==> config.mk <==
export PLATFORM = asap7
export DESIGN_NAME = usf_recon_sequencer
export DESIGN_NICKNAME = d
export VERILOG_FILES = /design/src/rtl/usf_pkg.sv /design/src/rtl/usf_align_fifo.sv /design/src/rtl/usf_recon_sequencer.sv
export SDC_FILE = /design/constraint.sdc
export NUM_CORES = 1
export LEC_CHECK = 0
export BUFFER_PORTS_ARGS = -buffer_cell BUFx4_ASAP7_75t_R
export CORE_AREA = 1 1 16.2 16.4
export CORNER = BC
export CTS_CLUSTER_DIAMETER = 5
export DETAILED_ROUTE_END_ITERATION = 6
export DIE_AREA = 0 0 17.2 17.4
export GPL_ROUTABILITY_DRIVEN = 0
export HOLD_SLACK_MARGIN = 8.0
export MAX_ROUTING_LAYER = M5
export PLACE_DENSITY_LB_ADDON = 0.3
export SLEW_MARGIN = 30
export SYNTH_ARGS = -nofsm -noshare
export SYNTH_HDL_FRONTEND = slang
export SYNTH_SLANG_ARGS = --single-unit
==> constraint.sdc <==
# times in ps, capacitances in fF
create_clock -name clk -period 320 [get_ports clk]
set_input_delay 32 -clock clk [delete_from_list [all_inputs] [get_ports clk]]
set_output_delay 32 -clock clk [all_outputs]
set_load 2 [all_outputs]
==> src/rtl/usf_pkg.sv <==
// Shared types and sizing helpers for the unlimited-sampling reconstruction sequencer.
package usf_pkg;

    localparam int unsigned USF_WIDTH  = 16;
    localparam int unsigned USF_LAMBDA = 10;

    typedef enum logic [2:0] {
        IDLE,
        CLEAR,
        STREAM,
        DRAIN,
        DONE
    } seq_state_t;

    // Alignment FIFO depth: DP_LATENCY+2 rounded up to a power of two.
    function automatic int unsigned fifo_depth(input int unsigned latency);
        return 1 << $clog2(latency + 2);
    endfunction

    function automatic int unsigned cnt_width(input int unsigned frame_len);
        return $clog2(frame_len);
    endfunction

endpackage

==> src/rtl/usf_align_fifo.sv <==
// Synchronous FIFO that holds y[k] while its residual is in flight through the datapath.
module usf_align_fifo
    import usf_pkg::*;
#(
    parameter int unsigned WIDTH = USF_WIDTH,
    parameter int unsigned DEPTH = 8
) (
    input  logic             clk,
    input  logic             reset,
    input  logic             clear,
    input  logic             push,
    input  logic [WIDTH-1:0] push_data,
    input  logic             pop,
    output logic [WIDTH-1:0] head,
    output logic             empty,
    output logic             full
);

    localparam int unsigned AW = (DEPTH > 1) ? $clog2(DEPTH) : 1;

    logic [WIDTH-1:0] mem [DEPTH];
    logic [AW-1:0]    rd_ptr_q, wr_ptr_q;
    logic [AW:0]      count_q;
    logic             do_push, do_pop;

    assign empty   = (count_q == '0);
    assign full    = (count_q == (AW+1)'(DEPTH));
    assign do_push = push && !full;
    assign do_pop  = pop && !empty;
    assign head    = mem[rd_ptr_q];

    always_ff @(posedge clk or posedge reset) begin
        if (reset) begin
            rd_ptr_q <= '0;
            wr_ptr_q <= '0;
            count_q  <= '0;
        end else if (clear) begin
            rd_ptr_q <= '0;
            wr_ptr_q <= '0;
            count_q  <= '0;
        end else begin
            if (do_push) wr_ptr_q <= wr_ptr_q + AW'(1);
            if (do_pop)  rd_ptr_q <= rd_ptr_q + AW'(1);
            if (do_push && !do_pop)      count_q <= count_q + (AW+1)'(1);
            else if (do_pop && !do_push) count_q <= count_q - (AW+1)'(1);
        end
    end

    always_ff @(posedge clk) begin
        if (do_push) mem[wr_ptr_q] <= push_data;
    end

endmodule

==> src/rtl/usf_recon_sequencer.sv <==
// Frame controller for the unlimited-sampling reconstruction datapath.
// Optional DRAIN watchdog enabled by defining USF_SEQ_WATCHDOG_EN.
module usf_recon_sequencer
    import usf_pkg::*;
#(
    parameter int unsigned WIDTH      = USF_WIDTH,
    parameter int unsigned LAMBDA     = USF_LAMBDA,
    parameter int unsigned FRAME_LEN  = 64,
    parameter int unsigned DP_LATENCY = 4
) (
    input  logic                    clk,
    input  logic                    reset,
    input  logic                    start,
    input  logic                    in_valid,
    output logic                    in_ready,
    input  logic signed [WIDTH-1:0] in_diff,
    input  logic signed [WIDTH-1:0] in_y,
    output logic                    dp_rst,
    output logic                    dp_valid,
    output logic signed [WIDTH-1:0] dp_diff,
    input  logic                    dp_valid_out,
    input  logic signed [WIDTH-1:0] dp_residual,
    output logic                    out_valid,
    output logic signed [WIDTH:0]   out_data,
    output logic                    out_last,
    output logic                    frame_done,
    output logic                    busy,
    output logic                    err_timeout
);

    localparam int unsigned FIFO_DEPTH = fifo_depth(DP_LATENCY);
    localparam int unsigned CW         = cnt_width(FRAME_LEN);
    localparam logic [CW-1:0] LAST_IDX = CW'(FRAME_LEN - 1);

    if (FRAME_LEN < 2 || LAMBDA == 0) begin : g_param_check
        $error("usf_recon_sequencer: FRAME_LEN must be >= 2 and LAMBDA nonzero");
    end

    seq_state_t       state_q, state_d;
    logic [CW-1:0]    in_cnt_q, out_cnt_q;
    logic             accept;
    logic             wd_expired;
    logic             fifo_empty, fifo_full;
    logic [WIDTH-1:0] fifo_head;

    assign accept   = in_valid && in_ready;
    assign dp_valid = accept;
    assign dp_diff  = accept ? in_diff : '0;

    // Residuals arriving outside an active frame or with nothing queued are dropped.
    assign out_valid = dp_valid_out && !fifo_empty && (state_q == STREAM || state_q == DRAIN);
    assign out_data  = out_valid ? ({fifo_head[WIDTH-1], fifo_head}
                                    + {dp_residual[WIDTH-1], dp_residual}) : '0;
    assign out_last  = out_valid && (out_cnt_q == LAST_IDX);

    always_ff @(posedge clk or posedge reset) begin
        if (reset) state_q <= IDLE;
        else       state_q <= state_d;
    end

    always_comb begin
        state_d    = state_q;
        in_ready   = 1'b0;
        dp_rst     = reset;
        busy       = 1'b1;
        frame_done = 1'b0;
        unique case (state_q)
            IDLE: begin
                busy = 1'b0;
                if (start) state_d = CLEAR;
            end
            CLEAR: begin
                dp_rst  = 1'b1;
                state_d = STREAM;
            end
            STREAM: begin
                in_ready = !fifo_full;
                if (in_valid && !fifo_full && in_cnt_q == LAST_IDX) state_d = DRAIN;
            end
            DRAIN: begin
                if (out_valid && out_cnt_q == LAST_IDX) state_d = DONE;
                else if (wd_expired)                    state_d = DONE;
            end
            DONE: begin
                frame_done = 1'b1;
                state_d    = IDLE;
            end
            default: state_d = IDLE;
        endcase
    end

    always_ff @(posedge clk or posedge reset) begin
        if (reset) begin
            in_cnt_q  <= '0;
            out_cnt_q <= '0;
        end else if (state_q == CLEAR) begin
            in_cnt_q  <= '0;
            out_cnt_q <= '0;
        end else begin
            if (accept)    in_cnt_q  <= in_cnt_q + CW'(1);
            if (out_valid) out_cnt_q <= out_cnt_q + CW'(1);
        end
    end

`ifdef USF_SEQ_WATCHDOG_EN
    localparam int unsigned WD_LIMIT = DP_LATENCY + 4;
    localparam int unsigned WDW      = $clog2(WD_LIMIT + 1);

    logic [WDW-1:0] wd_q;
    logic           err_q;

    // wd_q counts cycles since the last dp_valid_out, starting at 1 on the cycle after it.
    assign wd_expired  = (state_q == DRAIN) && !dp_valid_out && (wd_q == WDW'(WD_LIMIT - 1));
    assign err_timeout = err_q;

    always_ff @(posedge clk or posedge reset) begin
        if (reset) begin
            wd_q  <= WDW'(1);
            err_q <= 1'b0;
        end else begin
            if (state_q != DRAIN || dp_valid_out) wd_q <= WDW'(1);
            else                                  wd_q <= wd_q + WDW'(1);
            if (state_q == IDLE && start) err_q <= 1'b0;
            else if (wd_expired)          err_q <= 1'b1;
        end
    end
`else
    assign wd_expired  = 1'b0;
    assign err_timeout = 1'b0;
`endif

    usf_align_fifo #(
        .WIDTH (WIDTH),
        .DEPTH (FIFO_DEPTH)
    ) u_align_fifo (
        .clk       (clk),
        .reset     (reset),
        .clear     (state_q == CLEAR),
        .push      (accept),
        .push_data (in_y),
        .pop       (out_valid),
        .head      (fifo_head),
        .empty     (fifo_empty),
        .full      (fifo_full)
    );

endmodule

==> asap7_excerpts/config.mk <==
# Some lines of asap7/config.mk
# The design's config.mk overrides what is set with ?=.
export DONT_USE_CELLS          = *x1p*_ASAP7* *xp*_ASAP7*
export DONT_USE_CELLS          += SDF* ICG*
export IO_PLACER_H             ?= M4
export IO_PLACER_V             ?= M5
export PLACE_DENSITY ?= 0.60
export MIN_ROUTING_LAYER       ?= M2
export MIN_CLK_ROUTING_LAYER   ?= M4
export MAX_ROUTING_LAYER       ?= M7
==> asap7_excerpts/tech.lef <==
# Some lines of asap7/lef/asap7_tech_1x_201209.lef
LAYER M2
  TYPE ROUTING ;
  DIRECTION HORIZONTAL ;
  WIDTH 0.018 ;
  PITCH 0.045 0.036 ;
END M2
LAYER M3
  TYPE ROUTING ;
  DIRECTION VERTICAL ;
  PITCH 0.036 ;
  WIDTH 0.018 ;
END M3
LAYER M4
  TYPE ROUTING ;
  DIRECTION HORIZONTAL ;
  PITCH 0.048 ;
  WIDTH 0.024 ;
END M4
LAYER M5
  TYPE ROUTING ;
  DIRECTION VERTICAL ;
  PITCH 0.048 ;
  WIDTH 0.024 ;
END M5
LAYER M6
  TYPE ROUTING ;
  DIRECTION HORIZONTAL ;
  PITCH 0.064 ;
  WIDTH 0.032 ;
END M6
LAYER M7
  TYPE ROUTING ;
  DIRECTION VERTICAL ;
  PITCH 0.064 ;
  WIDTH 0.032 ;
  TYPE ROUTING ;
  DIRECTION VERTICAL ;
END M7
# Some lines of asap7/lef/asap7sc7p5t_28_R_1x_220121a.lef
SITE asap7sc7p5t
  CLASS CORE ;
  SIZE 0.054 BY 0.270 ;
END asap7sc7p5t
==> asap7_excerpts/setRC.tcl <==
# Some lines of asap7/setRC.tcl
# Resistance in kohm and capacitance in fF, per um of wire. Final timing uses extracted values instead.
set_layer_rc -layer M2 -resistance 4.62311E-02 -capacitance 1.84542E-01
set_layer_rc -layer M3 -resistance 3.63251E-02 -capacitance 1.53955E-01
set_layer_rc -layer M4 -resistance 2.03083E-02 -capacitance 1.89434E-01
set_layer_rc -layer M5 -resistance 1.93005E-02 -capacitance 1.71593E-01
set_layer_rc -layer M6 -resistance 1.18619E-02 -capacitance 1.76146E-01
set_layer_rc -layer M7 -resistance 1.25311E-02 -capacitance 1.47030E-01
set_wire_rc -signal -resistance 3.23151E-02 -capacitance 1.73323E-01
set_wire_rc -clock -resistance 5.13971E-02 -capacitance 1.44549E-01
==> asap7_excerpts/cells.lib <==
/* Parts of the Liberty data used for synthesis and timing (excerpt, values as in the source). It
   holds, for a selection of cell families, the type with the most instances after synthesis of the
   first run. Some cells of the worst setup path after synthesis of the first run are included.
   Delay tables are given for some arcs of that path. The other tables are samples, cut to their
   first index points. All files have the units and conditions of the first. Other cells, attributes
   and tables are omitted. */
/* asap7/lib/NLDM/asap7sc7p5t_AO_RVT_FF_nldm_211120.lib.gz */
library (asap7sc7p5t_AO_RVT_FF_nldm_211120) {
  delay_model : table_lookup;
  capacitive_load_unit (1,ff);
  leakage_power_unit : "1pW";
  time_unit : "1ps";
  voltage_unit : "1V";
  nom_temperature : 0;
  nom_voltage : 0.77;
  operating_conditions (PVT_0P77V_0C) {
    process : 1;
    temperature : 0;
    voltage : 0.77;
  }
  lu_table_template (delay_template_7x7_x1) {
    variable_1 : input_net_transition;
    variable_2 : total_output_net_capacitance;
  }
  cell (AO21x1_ASAP7_75t_R) {
    area : 0.08748;
    leakage_power () {
      value : 82.0151;
    }
    pin (Y) {
      direction : output;
      function : "(A1 * A2) + (B)";
      timing () {
        related_pin : "A1";
        timing_sense : positive_unate;
        timing_type : combinational;
        cell_fall (delay_template_7x7_x1) {
          index_1 ("5, 10, 20, 40, 80, 160, 320");
          index_2 ("0.72, 1.44, 2.88, 5.76, 11.52, 23.04, 46.08");
          values ( \
            "14.2571, 16.4411, 20.2241, 27.1479, 40.5492, 67.1766, 120.356", \
            "15.7496, 17.9323, 21.7202, 28.649, 42.0583, 68.6894, 121.87", \
            "18.6259, 20.8265, 24.6215, 31.5558, 44.9752, 71.6158, 124.8", \
            "22.8343, 25.0844, 28.9883, 36.0342, 49.4996, 76.1285, 129.303", \
            "28.8652, 31.261, 35.103, 42.2648, 55.7363, 82.5066, 135.692", \
            "37.7409, 40.306, 44.4185, 51.5643, 65.0574, 91.8543, 145.171", \
            "51.3679, 54.197, 58.655, 65.942, 79.5256, 106.239, 159.547" \
          );
        }
      }
    }
    pin (A1) {
      direction : input;
      capacitance : 0.620008;
    }
    pin (A2) {
      direction : input;
      capacitance : 0.634173;
    }
    pin (B) {
      direction : input;
      capacitance : 0.634463;
    }
  }
}
/* asap7/lib/NLDM/asap7sc7p5t_INVBUF_RVT_FF_nldm_220122.lib.gz */
library (asap7sc7p5t_INVBUF_RVT_FF_nldm_211120) {
  lu_table_template (delay_template_7x7_x1) {
    variable_1 : input_net_transition;
    variable_2 : total_output_net_capacitance;
  }
  cell (BUFx12f_ASAP7_75t_R) {
    area : 0.26244;
    pin (Y) {
      direction : output;
      function : "A";
      timing () {
        related_pin : "A";
        timing_sense : positive_unate;
        timing_type : combinational;
        cell_rise (delay_template_7x7_x1) {
          index_1 ("5, 10, 20, 40, 80, 160, 320");
          index_2 ("5.76, 11.52, 23.04, 46.08, 92.16, 184.32, 368.64");
          values ( \
            "11.7695, 13.6289, 16.8438, 22.693, 33.9706, 56.3319, 100.961", \
            "13.2901, 15.1454, 18.3575, 24.2125, 35.4957, 57.8589, 102.44", \
            "15.7783, 17.655, 20.8807, 26.7487, 38.0435, 60.4112, 105.031", \
            "19.1883, 21.0962, 24.3763, 30.2871, 41.639, 64.019, 108.627", \
            "23.5832, 25.5927, 28.9187, 34.8112, 46.1412, 68.6625, 113.301", \
            "29.0419, 31.2327, 34.75, 40.7354, 52.1633, 74.497, 118.995", \
            "35.1259, 37.5945, 41.4923, 47.8605, 59.261, 81.5759, 126.105" \
          );
        }
      }
    }
    pin (A) {
      direction : input;
      capacitance : 2.60175;
    }
  }
}
/* asap7/lib/NLDM/asap7sc7p5t_OA_RVT_FF_nldm_211120.lib.gz */
library (asap7sc7p5t_OA_RVT_FF_nldm_211120) {
  cell (OA21x2_ASAP7_75t_R) {
    area : 0.10206;
    leakage_power () {
      value : 118.393;
    }
    pin (Y) {
      direction : output;
      function : "(A1 * B) + (A2 * B)";
    }
    pin (A1) {
      direction : input;
      capacitance : 0.618357;
    }
    pin (A2) {
      direction : input;
      capacitance : 0.64849;
    }
    pin (B) {
      direction : input;
      capacitance : 0.636321;
    }
  }
}
/* asap7/lib/NLDM/asap7sc7p5t_SIMPLE_RVT_FF_nldm_211120.lib.gz */
library (asap7sc7p5t_SIMPLE_RVT_FF_nldm_250407) {
  lu_table_template (delay_template_7x7) {
    variable_1 : input_net_transition;
    variable_2 : total_output_net_capacitance;
  }
  power_lut_template (power_template_7x7) {
    variable_1 : input_transition_time;
    variable_2 : total_output_net_capacitance;
  }
  cell (AND2x4_ASAP7_75t_R) {
    area : 0.1458;
    pin (Y) {
      direction : output;
      function : "(A * B)";
      timing () {
        related_pin : "B";
        timing_sense : positive_unate;
        timing_type : combinational;
        cell_rise (delay_template_7x7) {
          index_1 ("5, 10, 20, 40, 80, 160, 320");
          index_2 ("2.88, 5.76, 11.52, 23.04, 46.08, 92.16, 184.32");
          values ( \
            "14.0492, 16.5452, 20.8609, 28.7808, 44.1583, 74.7182, 135.736", \
            "15.5063, 17.9984, 22.314, 30.2444, 45.6274, 76.1916, 137.231", \
            "18.0845, 20.5913, 24.9055, 32.8447, 48.2361, 78.8027, 139.829", \
            "21.4356, 23.9774, 28.3677, 36.4382, 51.8432, 82.4045, 143.436", \
            "25.8018, 28.368, 32.7724, 40.7737, 56.2754, 86.9663, 148", \
            "31.0228, 33.8, 38.2879, 46.2863, 61.7711, 92.3017, 153.415", \
            "36.722, 39.8837, 44.7788, 52.8986, 68.2832, 98.8478, 159.849" \
          );
        }
      }
    }
    pin (A) {
      direction : input;
      capacitance : 1.12829;
    }
    pin (B) {
      direction : input;
      capacitance : 1.0873;
    }
  }
  cell (NAND2x1_ASAP7_75t_R) {
    area : 0.08748;
    cell_leakage_power : 73.0228;
    leakage_power () {
      value : 73.0228;
    }
    pin (Y) {
      direction : output;
      function : "(!A) + (!B)";
      internal_power () {
        related_pin : "B";
        rise_power (power_template_7x7) {
          index_1 ("5, 10, 20");
          index_2 ("0.72, 1.44");
          values ( \
            "0.258992, 0.283162", \
            "0.236216, 0.257186", \
            "0.228164, 0.240709" \
          );
        }
      }
    }
    pin (A) {
      direction : input;
      capacitance : 1.07898;
    }
    pin (B) {
      direction : input;
      capacitance : 1.08055;
    }
  }
  cell (NOR2x1_ASAP7_75t_R) {
    area : 0.08748;
    cell_leakage_power : 45.8729;
    leakage_power () {
      value : 45.8729;
    }
    pin (Y) {
      direction : output;
      function : "(!A * !B)";
    }
    pin (A) {
      direction : input;
      capacitance : 1.08944;
    }
    pin (B) {
      direction : input;
      capacitance : 1.10419;
    }
  }
}
/* asap7/lib/NLDM/asap7sc7p5t_SEQ_RVT_FF_nldm_220123.lib */
library (asap7sc7p5t_SEQ_RVT_FF_nldm_220123) {
  power_lut_template (passive_power_template_7x1) {
    variable_1 : input_transition_time;
  }
  cell (DFFHQNx1_ASAP7_75t_R) {
    area : 0.2916;
    leakage_power () {
      value : 150.698;
    }
    pin (QN) {
      direction : output;
      function : "IQN";
    }
    pin (CLK) {
      direction : input;
      capacitance : 0.52201;
      internal_power () {
        when : "(!D * !QN)";
        fall_power (passive_power_template_7x1) {
          index_1 ("5, 10, 20");
          values ( \
            "0.729938, 0.724046, 0.718802" \
          );
        }
      }
    }
    pin (D) {
      direction : input;
      capacitance : 0.62135;
    }
    ff (IQN,IQNN) {
      clocked_on : "CLK";
      next_state : "!D";
    }
  }
}
; ---- Cells and area after synthesis of the first run, for the excerpt's cell types
[synth_cells_by_type]
columns = cell, count, area_um2
row1 = NAND2x1, 152, 13.297
row2 = DFFHQNx1, 128, 37.325
row3 = AO21x1, 106, 9.273
row4 = NOR2x1, 90, 7.873
row5 = OA21x2, 54, 5.511
row6 = BUFx12f, 7, 1.837
row7 = AND2x4, 4, 0.583
row8 = other types (41), 390, 46.452
row9 = total, 931, 122.151

; ---- Slew, load and delay along the worst setup path after synthesis of the first run
; Ideal clock, no wire load.
[synth_path_start]
path_kind = register to output
launch_clk_at_ps = 0.0
[synth_arcs]
columns = cell, pins, edges, input_transition_ps, fanout, load_fF, cell_delay_ps, out_arrival_ps
row1 = DFFASRHQNx1, CLK -> QN, rise -> fall, 0.0, 1, 2.60, 44.0, 44.0
row2 = BUFx12f, A -> Y, fall -> fall, 25.3, 7, 15.79, 20.9, 64.9
row3 = INVx11, A -> Y, fall -> rise, 12.0, 7, 11.74, 8.8, 73.7
row4 = BUFx12f, A -> Y, rise -> rise, 10.7, 10, 10.79, 15.1, 88.7
row5 = NAND2x1, A -> Y, rise -> fall, 10.0, 1, 0.48, 6.0, 94.7
row6 = AO33x2, A2 -> Y, fall -> fall, 8.6, 3, 2.07, 31.1, 125.8
row7 = OR2x2, A -> Y, fall -> fall, 12.8, 2, 1.65, 18.8, 144.7
row8 = AND2x2, B -> Y, fall -> fall, 8.6, 1, 2.24, 16.4, 161.0
row9 = FAx1, B -> CON, fall -> rise, 9.2, 3, 3.43, 30.3, 191.3
row10 = OAI22x1, A2 -> Y, rise -> fall, 53.8, 1, 0.51, 13.1, 204.4
row11 = AO33x2, B2 -> Y, fall -> fall, 15.9, 2, 2.06, 32.7, 237.1
row12 = AO31x2, A3 -> Y, fall -> fall, 12.8, 3, 2.14, 17.9, 255.0
row13 = AO21x2, A1 -> Y, fall -> fall, 8.6, 3, 2.32, 20.0, 275.0
row14 = AO21x1, A1 -> Y, fall -> fall, 10.3, 1, 1.08, 16.9, 291.9
row15 = XOR2x2, B -> Y, fall -> rise, 8.9, 1, 1.09, 24.4, 316.3
row16 = AND2x4, B -> Y, rise -> rise, 8.0, 1, 2.00, 14.2, 330.5
[synth_capture]
t_arrival_ps = 330.5
required_time_ps = 288.0
path_slack_ps = -42.5

==> results of run 1 <==
state kept, by name, indices dropped and copies added, names as in the netlist:
signal,flops
in_cnt_q,6
out_cnt_q,6
state_q,3
u_align_fifo.count_q,4
u_align_fifo.mem,128
u_align_fifo.rd_ptr_q,3
u_align_fifo.wr_ptr_q,3
layout by cell type, fill, tap and decap left out, types with 8 or more instances in the layout:
| cell | n |
|---|---|
| XNOR2x2 | 12 |
| NOR2x1 | 90 |
| MAJx2 | 14 |
| OR2x2 | 15 |
| OA211x2 | 30 |
| NAND2x1 | 148 |
| AND4x1 | 9 |
| XOR2x2 | 18 |
| BUFx3 | 103 |
| BUFx4f | 8 |
| AO21x1 | 106 |
| DFFASRHQNx1 | 25 |
| BUFx10 | 16 |
| BUFx2 | 39 |
| OR3x1 | 18 |
| TIEHIx1 | 25 |
| AO33x2 | 16 |
| AND2x2 | 20 |
| BUFx4 | 78 |
| OAI21x1 | 9 |
| INVx1 | 54 |
| BUFx6f | 21 |
| AND2x4 | 10 |
| OA21x2 | 54 |
| AND3x1 | 46 |
| DFFHQNx1 | 128 |
logic make-up after synthesis:
kind of cell	synth area share [%]
buf+inv	7.01
simple gates	28.0
fa+ha+maj	1.84
compound gates	20.6
xor+xnor	4.23
flops	38.3
other cells	0.0716
power by group through the flow:
stage	clock network (mW)	registers [mW]	logic, mW
final	0.761	1.69	3.92
after global routing	0.788	1.72	4.07
after CTS	0.764	1.69	3.88
after detailed placement	0	1.71	3.64
after global placement	0	1.71	3.61
after floorplan	0	1.68	2.87
how the worst max path moves through the flow:
stage / start / end / slack (ps) / depth (start not counted)
2_1_floorplan: u_align_fifo.rd_ptr_q[1]$_DFFE_PP0P_ / out_data[14] / -38 / 15
3_3_place_gp: u_align_fifo.rd_ptr_q[1]$_DFFE_PP0P_ / out_data[12] / -44 / 14
3_5_place_dp: u_align_fifo.rd_ptr_q[1]$_DFFE_PP0P_ / out_data[14] / -46 / 15
4_1_cts: u_align_fifo.rd_ptr_q[1]$_DFFE_PP0P_ / out_data[14] / -108 / 15
5_1_grt: u_align_fifo.rd_ptr_q[1]$_DFFE_PP0P_ / out_data[14] / -120 / 16
6_report: u_align_fifo.rd_ptr_q[1]$_DFFE_PP0P_ / out_data[14] / -109 / 16
final cells by class:
cell class | count | area share (%)
flip-flops and latches | 153 | 30.7
inverters | 58 | 1.80
tie cells | 26 | 0.746
clock buffers | 26 | 3.44
repair buffers | 250 | 16.4
well taps | 112 | 2.14
multi-input cells | 663 | 44.3
clock inverters | 6 | 0.498
repair_timing:
item / 4_1_cts / 5_1_grt
endpoints found under the hold margin: 153 / 0
pin swaps: 42 / 33
setup buffers: 16 / 6
gates cloned: 4 / 0
endpoints found under the setup margin: 18 / 17
gates resized for setup: 45 / 6
hold buffers: 35 / 0
worst register-to-register path: cells and delay by family, from the launching register on:
kind                     cells  stage delay (ps)
AO/OA/AOI/OAI                1               13
XOR/XNOR                     1               21
adder cells (fa/ha/maj)      2               45
buffers and inverters        2               36
flip-flops                   1               58
AND/OR/NAND/NOR              5              101
routing by layer:
| metal | routed length, µm | up-vias | global-route usage (%) |
|---|---|---|---|
| M1 | - | 3588 | - |
| M2 | 1020 | 4807 | 25.3 |
| M3 | 1170 | 485 | 19.7 |
| M4 | 232 | 67 | 2.09 |
| M5 | 66 | 0 | 2.61 |
| M6 | 0 | 0 | - |
| M7 | 0 | - | - |
stage by stage:
stage	hold WS (ps)	power, mW
floorplan	35.6	4.55
global placement	44.0	5.33
detailed placement	43.7	5.35
CTS	8.85	6.34
global route	8.19	6.57
finish	8.32	6.38
==> impl_metrics.toml, run 1 <==
[status]
status = "finished, violations left"
violations = "setup timing"

[worst_setup_path]
reg2reg_from = "state_q[1]$_DFFE_PP0P_"
startpoint_type = "flop"
path_max_fanout = 8
critPathTopFamily = "compound AO/OA/AOI/OAI gates"
path_buf_inv = 7
path_cells = "BUFx6f -> INVx11 -> BUFx12f -> BUFx6f -> BUFx12f -> BUFx12f -> NAND2x2 -> AO33x2 -> OR3x1 -> AO21x1 -> AO31x2 -> AO21x2 -> AO21x1 -> XOR2x2 -> AND2x4 -> BUFx6f"
ff2ff_setup_slack_ps = 30
r2r_cells = 11
worstPathRequired_ps = 288
slowest_delay_ps = 52
critical_path_class = "flop to output port"
rr_endpoint = "u_align_fifo.count_q[3]$_DFFE_PP0P_"
worstSetupEndpointType = "output port"
cp_slowest_cell = "DFFASRHQNx1"
crit_arrival_ps = 397

[floorplan]
num_io_pins = 94
core_um2 = 229
row_count = 56
die_w_um = 17.2
die_h_um = 17.4
die_area_um2 = 299
start_util_pct = 53.2

[timing]
slew_headroom_pct = 67.5
setup_violations = 16
timing.final.hold_violations = 0
fin_tns_setup_ps = -1321
rsz0062_at_grt = "true"
fin_skew_ps = 5.03
finalCriticalPeriod_ps = 429
worstMarginPinSlew_ps = 104
layout_setup_ws_ps = -109
timing.fmax_mhz = 2330
slew_viol_final = 0
fin_crit_sh_pct = 134

[power_and_ir_drop]
pwr-share-clk_pct = 11.9
p_comb_share_pct = 61.5
net-switching-power_mw = 2.19
netSwitchingFraction_pct = 34.3
p_leak_nw = 100
p_seq_share_pct = 26.6
cellInternalPower_mw = 4.19
peakVddDrop_mv = 17.6
p_per_area_nw_per_um2 = 41900

[global_routing]
grt_pass1_vias = 8142
grt_max_degree = 33
overflow = 0
grt_pass1_wl_um = 3980
track_usage_pct = 13.2

[synthesis]
netlist_area_um2 = 122
synth_area_leaders = "DFFHQNx1, NAND2x1, DFFASRHQNx1"
synth_top_cell_by_area = "DFFHQNx1"
synth_common_cells = "NAND2x1, DFFHQNx1, AO21x1, NOR2x1"
yosysWarnings = 1
netlist.area_leader.share_pct = 30.6
synth_most_common_cell = "NAND2x1"
synth_seq_cells = 153
synth.distinct_cells = 48
avgSynthCellArea_um2 = 0.131
syn-instance-count = 931
ys_seq_area_share_pct = 38.3
async_reset_ff_share_pct = 16.3
ys.flop_type = "DFFHQNx1"

[routing]
drt_iter0_drc = 181
drc_errors = 0
antenna_left = 0
drt_first_pass_iters = 4
wl_per_cell_um = 1.92
wl_um = 2490
avgViaCountPerCell = 6.91
vias = 8947

[placement]
dpl.hpwl_um = 1730
io_buffer_count = 92
placed_area_um2 = 139
place_inst = 1201
pre_cts_ws_ps = -45.9

[final_layout]
drive_gt1_share_pct = 42.3
seq_area_um2 = 46.8
multi_input_area_um2 = 67.4
fillerInstances = 1182
antenna_cells = 0
nNetsFinal = 1224
final_cells = 1294
stdcell_area_um2 = 152
fin_util_pct = 66.4
synthToLayoutAreaGrowth_pct = 24.7

[clock_tree]
clock_latency_ps = 63
ctsHtreeMaxLevel = 4
cts_buffers = 17
clkSlewWorstSetupHoldPaths_ps = 14
clk_path_buf_depth = 2
cts_tree = "done"
cts_root_buffer = "BUFx4"
cts_num_sinks = 153

[run]
drv_cap = 0

[hold_path]
hp-class = "input port to async pin"
No activity file was read; power rests on OpenSTA's default activity.
==> run 2: changes to the inputs <==
Settings changed: MAX_ROUTING_LAYER M5 to unset, SYNTH_HIERARCHICAL set to 1, SYNTH_MINIMUM_KEEP_SIZE set to 0.
==> impl_metrics.toml, run 2 <==
[hold_path]
hp-class = "input port to async pin"

[synthesis]
ys_seq_area_share_pct = 38.2
synth.distinct_cells = 43
avgSynthCellArea_um2 = 0.130
yosysWarnings = 33
syn-instance-count = 945
synth_common_cells = "DFFHQNx1, AO21x1, NOR2x1, NAND2x1, INVx1"
netlist.area_leader.share_pct = 30.5
synth_seq_cells = 153
synth_most_common_cell = "DFFHQNx1"
synth_top_cell_by_area = "DFFHQNx1"
netlist_area_um2 = 122
ys.flop_type = "DFFHQNx1"
synth_area_leaders = "DFFHQNx1, AO21x1, DFFASRHQNx1"
async_reset_ff_share_pct = 16.3

[clock_tree]
ctsHtreeMaxLevel = 4
clkSlewWorstSetupHoldPaths_ps = 13
clk_path_buf_depth = 2
cts_root_buffer = "BUFx4"
cts_num_sinks = 153
cts_tree = "done"
cts_buffers = 17
clock_latency_ps = 62

[timing]
timing.final.hold_violations = 0
fin_crit_sh_pct = 134
worstMarginPinSlew_ps = 100
rsz0062_at_grt = "true"
slew_viol_final = 0
fin_skew_ps = 3.50
layout_setup_ws_ps = -108
setup_violations = 16
timing.fmax_mhz = 2340
finalCriticalPeriod_ps = 428
slew_headroom_pct = 68.6

[status]
violations = "setup timing"
status = "finished, violations left"

[floorplan]
num_io_pins = 94
die_w_um = 17.2
start_util_pct = 53.4
row_count = 56
die_h_um = 17.4
core_um2 = 229
die_area_um2 = 299

[global_routing]
use_m3_pct = 18.8
grt_max_degree = 34
use_m2_pct = 24.2
grt_pass1_wl_um = 3810
top_usage_layer = "M2"
track_usage_pct = 9.72
grt_pass1_vias = 7921
overflow = 0
grt_util_m4_pct = 2.31

[worst_setup_path]
path_max_fanout = 7
r2r_cells = 12
critical_path_class = "flop to output port"
worstSetupEndpointType = "output port"
crit_arrival_ps = 396
cp_slowest_cell = "DFFASRHQNx1"
slowest_delay_ps = 57
path_cells = "BUFx6f -> BUFx4f -> NAND2x1 -> OA211x2 -> OR3x1 -> OA21x2 -> AO222x2 -> AND5x2 -> OA31x2 -> AO221x1 -> AOI21x1 -> XNOR2x2 -> AND2x2 -> BUFx4"
worstPathRequired_ps = 288
startpoint_type = "flop"

[final_layout]
final_cell_mix = "DFFHQNx1, AO21x1, NOR2x1"
final_cells = 1281
fillerInstances = 1201
synthToLayoutAreaGrowth_pct = 22.4
stdcell_area_um2 = 150
reg_top3 = "u_align_fifo/mem (128), in_cnt_q (6), out_cnt_q (6)"
nNetsFinal = 1211
layout_commonest_cell = "DFFHQNx1"
top_register = "u_align_fifo/mem"
drive_gt1_share_pct = 45.0
antenna_cells = 0
largest_reg_flops = 128

[run]
drv_cap = 0

[routing]
wl_per_cell_um = 1.84
vias = 8759
drt_first_pass_iters = 4
drt_iter0_drc = 167
avgViaCountPerCell = 6.84
antenna_left = 0
drc_errors = 0
wl_um = 2360

[power_and_ir_drop]
p_per_area_nw_per_um2 = 41900
p_leak_nw = 97.7
peakVddDrop_mv = 16.5
power_mw = 6.29

[placement]
pre_cts_ws_ps = -43.4
dpl.hpwl_um = 1630
io_buffer_count = 92
placed_area_um2 = 138
place_inst = 1193
-- run 2: cell count changes after synthesis, moves of 14 or more --
| cell | before | now |
|---|---|---|
| AND2x2 | 26 | 56 |
| AND3x1 | 47 | 12 |
| AO33x2 | 16 | 0 |
| BUFx6f | 2 | 16 |
| INVx1 | 54 | 73 |
| NAND2x1 | 152 | 87 |
| NOR2x1 | 90 | 108 |
| OA211x2 | 30 | 52 |
-- run 2: power by group --
| part | switching, mW | internal, mW | total, mW |
|---|---|---|---|
| logic | 1.49 | 2.31 | 3.80 |
| clock network | 0.326 | 0.454 | 0.780 |
| registers | 0.313 | 1.39 | 1.71 |
-- run 2: worst paths after layout --
path | start | to | slack (ps)
min in group clk | start | state_q[0]$_DFFE_PP0P_ | 16
min | reset | u_align_fifo/count_q[3]$_DFFE_PP0P_ | 14
min reg2reg | u_align_fifo/mem[7][5]$_DFFE_PP_ | u_align_fifo/mem[7][5]$_DFFE_PP_ | 45
max | u_align_fifo/rd_ptr_q[0]$_DFFE_PP0P_ | out_data[15] | -108
max reg2reg | u_align_fifo/count_q[1]$_DFFE_PP0P_ | u_align_fifo/count_q[2]$_DFFE_PP0P_ | 55
max in group asynchronous | reset | out_cnt_q[3]$_DFFE_PP0P_ | 275
-- run 2: repair_timing --
| item | 4_1_cts | 5_1_grt |
|---|---|---|
| resized for setup | 27 | 2 |
| pin swaps | 34 | 11 |
| hold endpoints to repair | 153 | 0 |
| cloned | 2 | 0 |
| hold buffers | 36 | 0 |
| setup buffers | 15 | 5 |
| endpoints found under the setup margin | 17 | 18 |
-- run 2: cell type report --
cell class / instances / area [µm²] / area share, %
inverter: 75 / 3.32 / 2.22
sequential: 153 / 46.8 / 31.2
multi-input combinational: 658 / 67.2 / 44.8
clock inverter: 9 / 1.50 / 1.00
clock buffer: 22 / 4.83 / 3.22
tap: 112 / 3.27 / 2.18
timing repair buffer: 226 / 21.9 / 14.6
tie: 26 / 1.14 / 0.759
-- run 2: kinds of logic (layout without fill, tap and decap cells) --
group	count (synthesis)	in the layout	share of synthesized area [%]
adders and majority gates	19	19	2.10
and+or+nand+nor	341	341	25.5
other	3	26	0.107
buffers and inverters	131	332	7.32
AOI/OAI and AO/OA	257	257	21.4
DFF	153	153	38.2
xor gates and xnor gates	41	41	5.39
-- run 2: stage by stage --
step / util [%] / TNS [ps] / hold slack, ps
floorplan: - / -172 / 30.1
global placement: 60.3 / -346 / 45.0
detailed placement: 60.3 / -365 / 44.8
CTS: 65.1 / -1268 / 12.9
global route: 65.3 / -1461 / 12.1
finish: 65.3 / -1285 / 13.7
-- run 2: layer usage --
| metal | share of wire (%) | up-vias | wire, µm |
|---|---|---|---|
| M2 | 42 | 4688 | 984 |
| M3 | 48 | 483 | 1120 |
| M7 | 0 | - | 0 |
| M5 | 2.2 | 0 | 52 |
| M1 | - | 3520 | - |
| M4 | 8.6 | 68 | 203 |
| M6 | 0 | 0 | 0 |
-- run 2: worst max-delay path, delay by kind of cell (launching register included) --
kind / cells / cell delay [ps]
XOR/XNOR: 1 / 26
AND/OR/NAND/NOR: 4 / 58
AO/OA/AOI/OAI: 6 / 135
buffers and inverters: 3 / 54
flip-flops: 1 / 57
==> run 3: changes to the inputs <==
Settings changed: ABC_AREA set to 1, CORE_AREA 1 1 16.2 16.4 to 1 1 16.6 16.8, DIE_AREA 0 0 17.2 17.4 to 0 0 17.6 17.8.
==> impl_metrics.toml, run 3 <==
[power_and_ir_drop]
p_comb_share_pct = 63.4
netSwitchingFraction_pct = 40.3
pwr-share-clk_pct = 14.3
peakVddDrop_mv = 15.9
cellInternalPower_mw = 3.10
p_leak_nw = 103
net-switching-power_mw = 2.10
p_per_area_nw_per_um2 = 33400
p_seq_share_pct = 22.3

[timing]
slew_headroom_pct = 68.2
timing.final.hold_violations = 0
timing.fmax_mhz = 2550
worstMarginPinSlew_ps = 102
fin_crit_sh_pct = 123
rsz0062_at_grt = "true"
layout_setup_ws_ps = -72.1
finalCriticalPeriod_ps = 392
slew_viol_final = 0
fin_tns_setup_ps = -955
setup_violations = 16
fin_skew_ps = 4.20

[worst_setup_path]
cp_slowest_cell = "DFFASRHQNx1"
rr_endpoint = "u_align_fifo/mem[3][8]$_DFFE_PP_"
ff2ff_setup_slack_ps = 54
startpoint_type = "flop"
worstSetupEndpointType = "output port"
r2r_cells = 12
path_cells = "INVx3 -> BUFx6f -> AO21x1 -> AO21x1 -> AO21x1 -> NAND2x1 -> NAND2x1 -> INVx1 -> FAx1 -> INVx1 -> NAND2x1 -> AOI21x1 -> BUFx3 -> XOR2x2 -> NOR2x1 -> BUFx4f"
path_buf_inv = 6
critical_path_class = "flop to output port"
critPathTopFamily = "buffers and inverters"
worstPathRequired_ps = 288
path_max_fanout = 5
reg2reg_from = "u_align_fifo/count_q[3]$_DFFE_PP0P_"
slowest_delay_ps = 54
crit_arrival_ps = 360

[final_layout]
synthToLayoutAreaGrowth_pct = 21.7
antenna_cells = 0
multi_input_area_um2 = 74.4
final_cell_mix = "NAND2x1, AO21x1, OA21x2"
drive_gt1_share_pct = 38.9
largest_reg_flops = 128
seq_area_um2 = 46.8
fillerInstances = 1256
stdcell_area_um2 = 156
nNetsFinal = 1265
reg_top3 = "u_align_fifo/mem (128), in_cnt_q (6), out_cnt_q (6)"
layout_commonest_cell = "NAND2x1"
top_register = "u_align_fifo/mem"

[synthesis]
netlist_area_um2 = 128
syn-instance-count = 1007
netlist.area_leader.share_pct = 29.1
ys.flop_type = "DFFHQNx1"
ys_seq_area_share_pct = 36.5
synth_most_common_cell = "NAND2x1"
synth_top_cell_by_area = "DFFHQNx1"
avgSynthCellArea_um2 = 0.127
async_reset_ff_share_pct = 16.3
yosysWarnings = 33
synth.distinct_cells = 39
synth_area_leaders = "DFFHQNx1, NAND2x1, AO21x1"
synth_seq_cells = 153
synth_common_cells = "NAND2x1, AO21x1, OA21x2, DFFHQNx1, NOR2x1"

[floorplan]
die_h_um = 17.8
row_count = 58
core_um2 = 244
num_io_pins = 94
die_area_um2 = 313
die_w_um = 17.6
start_util_pct = 52.6

[status]
status = "finished, violations left"
violations = "setup timing"

[hold_path]
hp-class = "input port to async pin"

[global_routing]
overflow = 0
track_usage_pct = 9.74
grt_max_degree = 34
grt_pass1_wl_um = 4020
grt_pass1_vias = 8429

[clock_tree]
clkSlewWorstSetupHoldPaths_ps = 13
cts_tree = "done"
ctsHtreeMaxLevel = 4
cts_buffers = 17
cts_root_buffer = "BUFx4"
clock_latency_ps = 62
cts_num_sinks = 153
clk_path_buf_depth = 2

[placement]
dpl.hpwl_um = 1750
placed_area_um2 = 144
pre_cts_ws_ps = -6.84
io_buffer_count = 92

[routing]
drc_errors = 0
vias = 9085
antenna_left = 0
drt_iter0_drc = 141
wl_per_cell_um = 1.85
drt_first_pass_iters = 3
avgViaCountPerCell = 6.78
wl_um = 2480

[run]
drv_cap = 0
run 3: changes by cell type in the layout (fill, tap and decap cells not counted), moves of 16 or more:
cell	delta
AND2x2	-38
NAND2x2	+21
AOI21x1	+34
AND3x1	+16
OR2x2	-23
INVx1	-19
OR3x1	-28
MAJx2	-17
NOR2x1	-53
AO21x1	+60
OA21x2	+88
NAND2x1	+89
OA211x2	-52
run 3: worst max-delay path by stage:
| stage | from | end | slack [ps] | cells after the start |
|---|---|---|---|---|
| global placement | u_align_fifo/rd_ptr_q[0]$_DFFE_PP0P_ | out_data[10] | -3 | 17 |
| detailed placement | u_align_fifo/rd_ptr_q[0]$_DFFE_PP0P_ | out_data[10] | -7 | 17 |
| floorplan | u_align_fifo/rd_ptr_q[1]$_DFFE_PP0P_ | out_data[8] | 2 | 15 |
| global route | u_align_fifo/rd_ptr_q[0]$_DFFE_PP0P_ | out_data[4] | -87 | 16 |
| finish | u_align_fifo/rd_ptr_q[0]$_DFFE_PP0P_ | out_data[4] | -72 | 16 |
| CTS | u_align_fifo/rd_ptr_q[0]$_DFFE_PP0P_ | out_data[10] | -74 | 17 |
run 3: cells by family (layout without fill, tap and decap cells):
logic type | after synthesis | in the layout | synth area share [%]
other | 3 | 26 | 0.102
XOR/XNOR | 28 | 28 | 3.57
AO/OA/AOI/OAI | 386 | 386 | 29.6
adder cells (fa/ha/maj) | 2 | 2 | 0.262
AND/OR/NAND/NOR | 322 | 322 | 24.1
buffers and inverters | 113 | 307 | 5.81
flip-flops | 153 | 153 | 36.5
run 3: power by group through the flow:
stage | logic [mW] | registers [mW] | clock network [mW]
after floorplan | 2.42 | 1.17 | 0
after global placement | 3.06 | 1.18 | 0
after detailed placement | 3.08 | 1.18 | 0
after CTS | 3.21 | 1.16 | 0.748
after global routing | 3.44 | 1.17 | 0.772
final | 3.30 | 1.16 | 0.746
run 3: routing by layer:
layer | wire length (µm) | track usage (%) | vias up
M1 | - | - | 3722
M2 | 966 | 23.2 | 4864
M3 | 1220 | 19.3 | 434
M4 | 234 | 2.93 | 65
M5 | 55 | 2.21 | 0
M6 | 0 | 0 | 0
M7 | 0 | 0 | -
run 3: area by class of cell:
class                           count  share of cell area [%]
Clock inverter                      8                   0.833
Sequential cell                   153                    30.0
Multi-Input combinational cell    738                    47.7
Clock buffer                       24                    3.06
Tie cell                           26                   0.730
Inverter                           60                    1.78
Timing Repair Buffer              215                    13.7
Tap cell                          116                    2.17
run 3: timing repair:
| item | CTS | global route |
|---|---|---|
| endpoints found under the setup margin | 16 | 17 |
| pin swaps | 34 | 44 |
| endpoints found under the hold margin | 154 | 0 |
| cloned | 2 | 1 |
| hold buffers | 37 | 0 |
| setup buffers | 8 | 11 |
| gates resized for setup | 26 | 14 |
run 3: through the flow:
stage          cells  hold WS [ps]  power [mW]  utilization [%]
6_report        1340          9.14        5.20             64.0
5_1_grt         1340          8.40        5.38             64.0
4_1_cts         1330          8.74        5.12             63.4
3_5_place_dp    1252          44.0        4.27             59.1
3_3_place_gp    1252          44.1        4.24             59.1
2_1_floorplan   1030          30.1        3.59                -
run 3: worst min-delay path, cell delays in order:
cell and delay [ps]:
BUFx2 10, BUFx4 17, INVx1 39
